**src/rtl/ascon_pkg.sv**
```systemverilog
// ---------------------------------------------------------------------------
// ascon_pkg
// Shared definitions for the Ascon-128 block packer:
//   PAD_BYTE        - first byte of the Ascon 10* padding
//   RATE_BYTES_DEF  - default rate in bytes (8 = Ascon-128)
//   seg_e           - segment type carried with each block (AD / PT)
//   pk_state_e      - packer control state (FILL / EMIT)
// ---------------------------------------------------------------------------
package ascon_pkg;

    localparam logic [7:0] PAD_BYTE       = 8'h80;
    localparam int         RATE_BYTES_DEF = 8;

    typedef enum logic {
        SEG_AD = 1'b0,
        SEG_PT = 1'b1
    } seg_e;

    typedef enum logic {
        FILL = 1'b0,
        EMIT = 1'b1
    } pk_state_e;

endpackage

```
**src/rtl/ascon_pad_mask.sv**
```systemverilog
// ---------------------------------------------------------------------------
// ascon_pad_mask
// Combinational 10* padding of a rate-sized block. Slot 0 is the MSB byte.
// Slots below i_pos pass through, slot i_pos becomes PAD_BYTE and every
// slot above it is zeroed.
// Ports:
//   i_block  in  8*RATE_BYTES  block holding the message bytes
//   i_pos    in  CW            slot that receives the pad byte
//   o_block  out 8*RATE_BYTES  padded block
// ---------------------------------------------------------------------------
module ascon_pad_mask
    import ascon_pkg::*;
#(
    parameter  int RATE_BYTES = RATE_BYTES_DEF,
    localparam int CW         = $clog2(RATE_BYTES + 1)
) (
    input  logic [8*RATE_BYTES-1:0] i_block,
    input  logic [CW-1:0]           i_pos,
    output logic [8*RATE_BYTES-1:0] o_block
);

    always_comb begin
        o_block = '0;
        for (int i = 0; i < RATE_BYTES; i++) begin
            if (CW'(i) < i_pos) begin
                o_block[8*(RATE_BYTES-i)-1 -: 8] = i_block[8*(RATE_BYTES-i)-1 -: 8];
            end else if (CW'(i) == i_pos) begin
                o_block[8*(RATE_BYTES-i)-1 -: 8] = PAD_BYTE;
            end
        end
    end

endmodule

```
**src/rtl/ascon_block_packer.sv**
```systemverilog
// ---------------------------------------------------------------------------
// ascon_block_packer
// Packs a byte-serial AD / PT stream into rate-sized, 10*-padded blocks for
// the Ascon-128 encrypt datapath. One block per output handshake, tagged with
// segment type, message-byte count and a last flag (the block carrying pad).
//
// Optional feature (macro ASCON_PACKER_ERR_EN): adds a sticky 'err' output
// that flags protocol errors (type change mid-block, misplaced s_empty).
//
// Ports:
//   clk       in   rising-edge clock
//   rst_n     in   asynchronous active-low reset
//   s_valid   in   input beat valid
//   s_ready   out  input beat accepted when s_valid && s_ready
//   s_data    in   input byte
//   s_type    in   segment type (0 = AD, 1 = PT)
//   s_last    in   final beat of the segment
//   s_empty   in   beat carries no byte
//   m_valid   out  output block valid
//   m_ready   in   downstream accepts the block
//   m_block   out  padded block, first byte in the MSB byte
//   m_type    out  segment type of the block
//   m_nbytes  out  message bytes in the block (0..RATE_BYTES)
//   m_last    out  final block of the segment
//   err       out  sticky protocol error (ASCON_PACKER_ERR_EN only)
// ---------------------------------------------------------------------------
module ascon_block_packer
    import ascon_pkg::*;
#(
    parameter  int RATE_BYTES = RATE_BYTES_DEF,
    localparam int CW         = $clog2(RATE_BYTES + 1)
) (
    input  logic                    clk,
    input  logic                    rst_n,
    input  logic                    s_valid,
    output logic                    s_ready,
    input  logic [7:0]              s_data,
    input  logic                    s_type,
    input  logic                    s_last,
    input  logic                    s_empty,
    output logic                    m_valid,
    input  logic                    m_ready,
    output logic [8*RATE_BYTES-1:0] m_block,
    output logic                    m_type,
    output logic [CW-1:0]           m_nbytes,
    output logic                    m_last
`ifdef ASCON_PACKER_ERR_EN
    ,
    output logic                    err
`endif
);

    localparam int            BW        = 8 * RATE_BYTES;
    localparam logic [CW-1:0] LAST_SLOT = CW'(RATE_BYTES - 1);
    localparam logic [CW-1:0] FULL_CNT  = CW'(RATE_BYTES);

    pk_state_e     r_state, w_state_nxt;
    logic [CW-1:0] r_cnt, w_cnt_nxt;
    logic [BW-1:0] r_buf, w_buf_nxt;
    seg_e          r_type, w_type_nxt;
    logic          r_pad_pending, w_pad_nxt;
    logic [CW-1:0] r_nbytes, w_nbytes_nxt;
    logic          r_last, w_last_nxt;

    logic          w_accept;
    logic [BW-1:0] w_wr_buf;
    logic [CW-1:0] w_pad_pos;
    logic [BW-1:0] w_padded;

    // Combinational reset term keeps s_ready low for the whole reset window.
    assign s_ready  = rst_n && (r_state == FILL);
    assign w_accept = s_valid && s_ready;

    assign m_valid  = (r_state == EMIT);
    assign m_block  = r_buf;
    assign m_type   = r_type;
    assign m_nbytes = r_nbytes;
    assign m_last   = r_last;

    // Buffer with the incoming byte dropped into slot cnt (none on s_empty).
    always_comb begin
        w_wr_buf = r_buf;
        if (!s_empty) begin
            for (int i = 0; i < RATE_BYTES; i++) begin
                if (CW'(i) == r_cnt) begin
                    w_wr_buf[8*(RATE_BYTES-i)-1 -: 8] = s_data;
                end
            end
        end
    end

    // Pad slot: 0 for the standalone pad block emitted from EMIT, cnt for an
    // empty beat, cnt+1 behind a freshly written short-last byte.
    always_comb begin
        w_pad_pos = '0;
        if (r_state == FILL) begin
            w_pad_pos = s_empty ? r_cnt : (r_cnt + CW'(1));
        end
    end

    ascon_pad_mask #(
        .RATE_BYTES (RATE_BYTES)
    ) u_pad_mask (
        .i_block (w_wr_buf),
        .i_pos   (w_pad_pos),
        .o_block (w_padded)
    );

    always_comb begin
        w_state_nxt  = r_state;
        w_cnt_nxt    = r_cnt;
        w_buf_nxt    = r_buf;
        w_type_nxt   = r_type;
        w_pad_nxt    = r_pad_pending;
        w_nbytes_nxt = r_nbytes;
        w_last_nxt   = r_last;
        case (r_state)
            FILL: begin
                if (w_accept) begin
                    if (r_cnt == '0) begin
                        w_type_nxt = seg_e'(s_type);
                    end
                    if (s_empty) begin
                        // Empty beat closes the block whatever cnt or s_last say.
                        w_buf_nxt    = w_padded;
                        w_nbytes_nxt = r_cnt;
                        w_last_nxt   = 1'b1;
                        w_state_nxt  = EMIT;
                    end else if (r_cnt == LAST_SLOT) begin
                        // Full block cannot hold the pad; defer it to a block of its own.
                        w_buf_nxt    = w_wr_buf;
                        w_nbytes_nxt = FULL_CNT;
                        w_last_nxt   = 1'b0;
                        w_pad_nxt    = s_last;
                        w_state_nxt  = EMIT;
                    end else if (s_last) begin
                        w_buf_nxt    = w_padded;
                        w_nbytes_nxt = r_cnt + CW'(1);
                        w_last_nxt   = 1'b1;
                        w_state_nxt  = EMIT;
                    end else begin
                        w_buf_nxt = w_wr_buf;
                        w_cnt_nxt = r_cnt + CW'(1);
                    end
                end
            end
            EMIT: begin
                if (m_ready) begin
                    if (r_pad_pending) begin
                        w_buf_nxt    = w_padded;
                        w_nbytes_nxt = '0;
                        w_last_nxt   = 1'b1;
                        w_pad_nxt    = 1'b0;
                    end else begin
                        w_state_nxt  = FILL;
                        w_cnt_nxt    = '0;
                        w_buf_nxt    = '0;
                        w_nbytes_nxt = '0;
                        w_last_nxt   = 1'b0;
                    end
                end
            end
            default: w_state_nxt = FILL;
        endcase
    end

    always_ff @(posedge clk or negedge rst_n) begin
        if (!rst_n) begin
            r_state       <= FILL;
            r_cnt         <= '0;
            r_buf         <= '0;
            r_type        <= SEG_AD;
            r_pad_pending <= 1'b0;
            r_nbytes      <= '0;
            r_last        <= 1'b0;
        end else begin
            r_state       <= w_state_nxt;
            r_cnt         <= w_cnt_nxt;
            r_buf         <= w_buf_nxt;
            r_type        <= w_type_nxt;
            r_pad_pending <= w_pad_nxt;
            r_nbytes      <= w_nbytes_nxt;
            r_last        <= w_last_nxt;
        end
    end

`ifdef ASCON_PACKER_ERR_EN
    logic r_err;
    logic w_proto_err;

    assign w_proto_err = w_accept &&
                         ((s_empty && ((r_cnt != '0) || !s_last)) ||
                          ((r_cnt != '0) && (s_type != logic'(r_type))));

    always_ff @(posedge clk or negedge rst_n) begin
        if (!rst_n) begin
            r_err <= 1'b0;
        end else begin
            r_err <= r_err | w_proto_err;
        end
    end

    assign err = r_err;
`endif

endmodule

```
**config.mk**
```make
export PLATFORM = ihp-sg13g2
export DESIGN_NAME = ascon_block_packer
export DESIGN_NICKNAME = d
export VERILOG_FILES = /design/src/rtl/ascon_pkg.sv /design/src/rtl/ascon_pad_mask.sv /design/src/rtl/ascon_block_packer.sv
export SDC_FILE = /design/constraint.sdc
export NUM_CORES = 1
export LEC_CHECK = 0
export BUFFER_PORTS_ARGS = -buffer_cell sg13g2_buf_2
export CORE_AREA = 18 18 137 140
export DETAILED_ROUTE_END_ITERATION = 7
export DIE_AREA = 0 0 155 158
export PLACE_DENSITY = 0.95
export SYNTH_ARGS = -nofsm -noshare
export SYNTH_HDL_FRONTEND = slang
export SYNTH_HIERARCHICAL = 1
export SYNTH_SLANG_ARGS = --single-unit
```
**constraint.sdc**
```tcl
create_clock -name clk -period 2.2 [get_ports clk]
set_input_delay 0.11 -clock clk [delete_from_list [all_inputs] [get_ports clk]]
set_output_delay 0.11 -clock clk [all_outputs]
set_load 0.05 [all_outputs]
```
==> results.sh <==
export IMPL_status="finished with violations"
export IMPL_violations="fanout limit"
export IMPL_synthCells=542
export IMPL_ir_worst_vdd_uv=8020
export IMPL_final_common_cell="nand2_1"
export IMPL_fill_cells=654
export IMPL_tightest_slew_ns=0.510
export IMPL_die_x_um=155
export IMPL_clock_sinks=76
export IMPL_clk_latency_ns=0.33
export IMPL_drv_slew=0
export IMPL_worst_setup_path_end_kind="flip-flop"
export IMPL_min_period_over_period_pct=81.0
export IMPL_crit_chain="nand3_1 > nor3_2 > inv_1 > a21oi_1 > nor2_1 > buf_1 > mux2_1 > nand2_1 > nand2_1"
export IMPL_io_pins=87
export IMPL_antenna_found_initial=0
export IMPL_cts_tree="done"
export IMPL_reg2reg_depth=9
export IMPL_cp_data_arrival_time_ns=2.00
export IMPL_drive_gt1_share_pct=16.7
export IMPL_wl_per_cell_um=29.5
export IMPL_vias=4613
export IMPL_post_route_min_period_ns=1.78
export IMPL_rsz0062_at_grt="false"
export IMPL_critPathRequiredTime_ns=2.42
export IMPL_start_util_pct=59.9
export IMPL_dieArea_um2=24500
export IMPL_ys_seq_area_share_pct=43.4
export IMPL_nWellTaps=0
export IMPL_rows=32
export IMPL_ant_nets=0
export IMPL_synth_net_count=557
export IMPL_whs_ns=0.0134
export IMPL_grt_use_total_pct=10.9
export IMPL_fp_coreArea_um2=14300
export IMPL_metal4_length_um=1720
export IMPL_cts_resized=0
export IMPL_power_density_nw_per_um2=522
export IMPL_min_path_cells=4
export IMPL_path_max_fanout=8
export IMPL_maxCapViolations=0
export IMPL_h_tree_depth=4
export IMPL_synthDistinctLibCells=27
export IMPL_antenna_cells=0
export IMPL_drcViolationCount=0
export IMPL_final_cell_mix="nand2_1, buf_2, dfrbpq_1"
export IMPL_drv_fanout=1
export IMPL_slowest_delay_ns=0.28
export IMPL_io_buffer_count=86
export IMPL_dr_pass1_iters=4
export IMPL_final_setup_tns_ns=0
export IMPL_hp_class="primary input to flip-flop"
export IMPL_clock_skew_ns=0.00320
export IMPL_setup_viol=0
export IMPL_hold_buffers=1
export IMPL_ys_ff_latch=76
export IMPL_clockBufferDepth=2
export IMPL_die_h_um=158
export IMPL_max_freq_mhz=561
export IMPL_wl_um=19400
export IMPL_crit_type="flip-flop to flip-flop"
export IMPL_gp_congestion=0.507
export IMPL_cpMostUsedCell="nand2_1"
export IMPL_dp_hpwl_um=14600
export IMPL_grt_overflow=0
export IMPL_critPathLaunchType="flip-flop"
export IMPL_slowest_stage="nand3_1"
export IMPL_vias_per_cell=7.00
export IMPL_ctsRootBufferMaster="buf_4"
export IMPL_grt_pass1_wl_um=30100
export IMPL_p_leak_uw=0.362
export IMPL_syn_avg_cell_area_um2=15.8
export IMPL_clkSlewWorstSetupHoldPaths_ns=0.03
export IMPL_hold_viol_final=0
export IMPL_drt_initial_drc_count=404
export IMPL_relSlewSlack_pct=79.7
export IMPL_syn_to_final_growth_pct=12.5
export IMPL_wl_metal2_um=9790
export IMPL_metal3WireLength_um=7910
export IMPL_syn_area_um2=8590
export IMPL_cts_buffers=17
export IMPL_post_cts_setup_buffers=0
export IMPL_grt_pass1_vias=4395
export IMPL_grt_max_degree=17
export IMPL_yosys_warnings=4
export IMPL_fin_nets=672
layout make-up:
class	count	area, µm²	area share, %
multi-input combinational	407	4250	44.0
sequential	76	3720	38.5
timing repair buffer	146	1220	12.7
clock buffer	17	392	4.06
inverter	9	49.0	0.507
clock inverter	4	21.8	0.225
final timing paths:
| path | from | end | slack (ns) |
|---|---|---|---|
| worst max-delay path | r_cnt[2] | m_block[39] | 0.42 |
| worst min-delay path | m_ready | m_valid | 0.01 |
| worst max register to register | r_cnt[2] | m_block[39] | 0.42 |
| worst min register to register | m_nbytes[0] | m_nbytes[0] | 0.32 |
| max in group asynchronous | rst_n | m_block[63] | 1.13 |
| min in group asynchronous | rst_n | m_block[28] | 0.03 |
sequential cells by signal, indices dropped and copies added (netlist names):
signal and flops:
m_type 1, r_pad_pending 1, m_nbytes 4, m_last 1, m_block 64, r_cnt 4, m_valid 1
where the power goes:
part | switching, µW | total [µW] | internal, µW
logic | 1150 | 1770 | 625
registers | 140 | 2350 | 2210
clock network | 366 | 919 | 553
total | 1650 | 5050 | 3390
layer usage:
| metal | up-vias | track usage [%] | share of wire [%] |
|---|---|---|---|
| Metal4 | 2 | 0.617 | 8.9 |
| Metal1 | 2136 | - | - |
| Metal3 | 311 | 15.7 | 41 |
| Metal2 | 2164 | 29.1 | 50 |
| Metal5 | - | 0 | 0.12 |
synthesized netlist by cell type, drive strengths merged:
| library cell | count | area [µm²] |
|---|---|---|
| buf | 50 | 562 |
| nor3 | 6 | 83.5 |
| xor2 | 1 | 14.5 |
| nand2b | 7 | 68.9 |
| nand3b | 1 | 12.7 |
| xnor2 | 2 | 29.0 |
| dfrbpq | 76 | 3720 |
| a22oi | 65 | 705 |
| nand3 | 5 | 45.4 |
| o21ai | 10 | 90.7 |
| a21oi | 10 | 96.2 |
| nor2 | 15 | 112 |
| and2 | 26 | 236 |
| nand2 | 139 | 1010 |
| a21o | 4 | 50.8 |
| nor4 | 5 | 54.4 |
| nor2b | 39 | 354 |
| mux2 | 70 | 1270 |
| or2 | 2 | 18.1 |
| inv | 9 | 49.0 |
worst max-delay path: cells and delay by family (launching register included):
kind            cells  cell delay [ns]
compound gates      1             0.17
buf+inv             2             0.27
simple gates        5             0.79
flops               1             0.27
mux                 1             0.17
kinds of logic (layout without fill, tap and decap cells):
group,Yosys count,in the layout,share of synthesized area [%]
xor+xnor,3,3,0.507
buf+inv,59,176,7.12
simple gates,245,245,23.2
mux,70,70,14.8
flops,76,76,43.4
compound gates,89,89,11.0
through the flow:
stage	worst slack, ns	utilization [%]	power (µW)	area, µm²	std cells
2_1_floorplan	0.786	-	3720	8590	542
3_3_place_gp	0.658	64.4	4020	9230	637
3_5_place_dp	0.528	64.4	4100	9230	637
4_1_cts	0.490	67.4	5020	9660	659
5_1_grt	0.281	67.4	5250	9660	659
6_report	0.417	67.4	5050	9660	659
No activity file was read; power rests on OpenSTA's default activity.
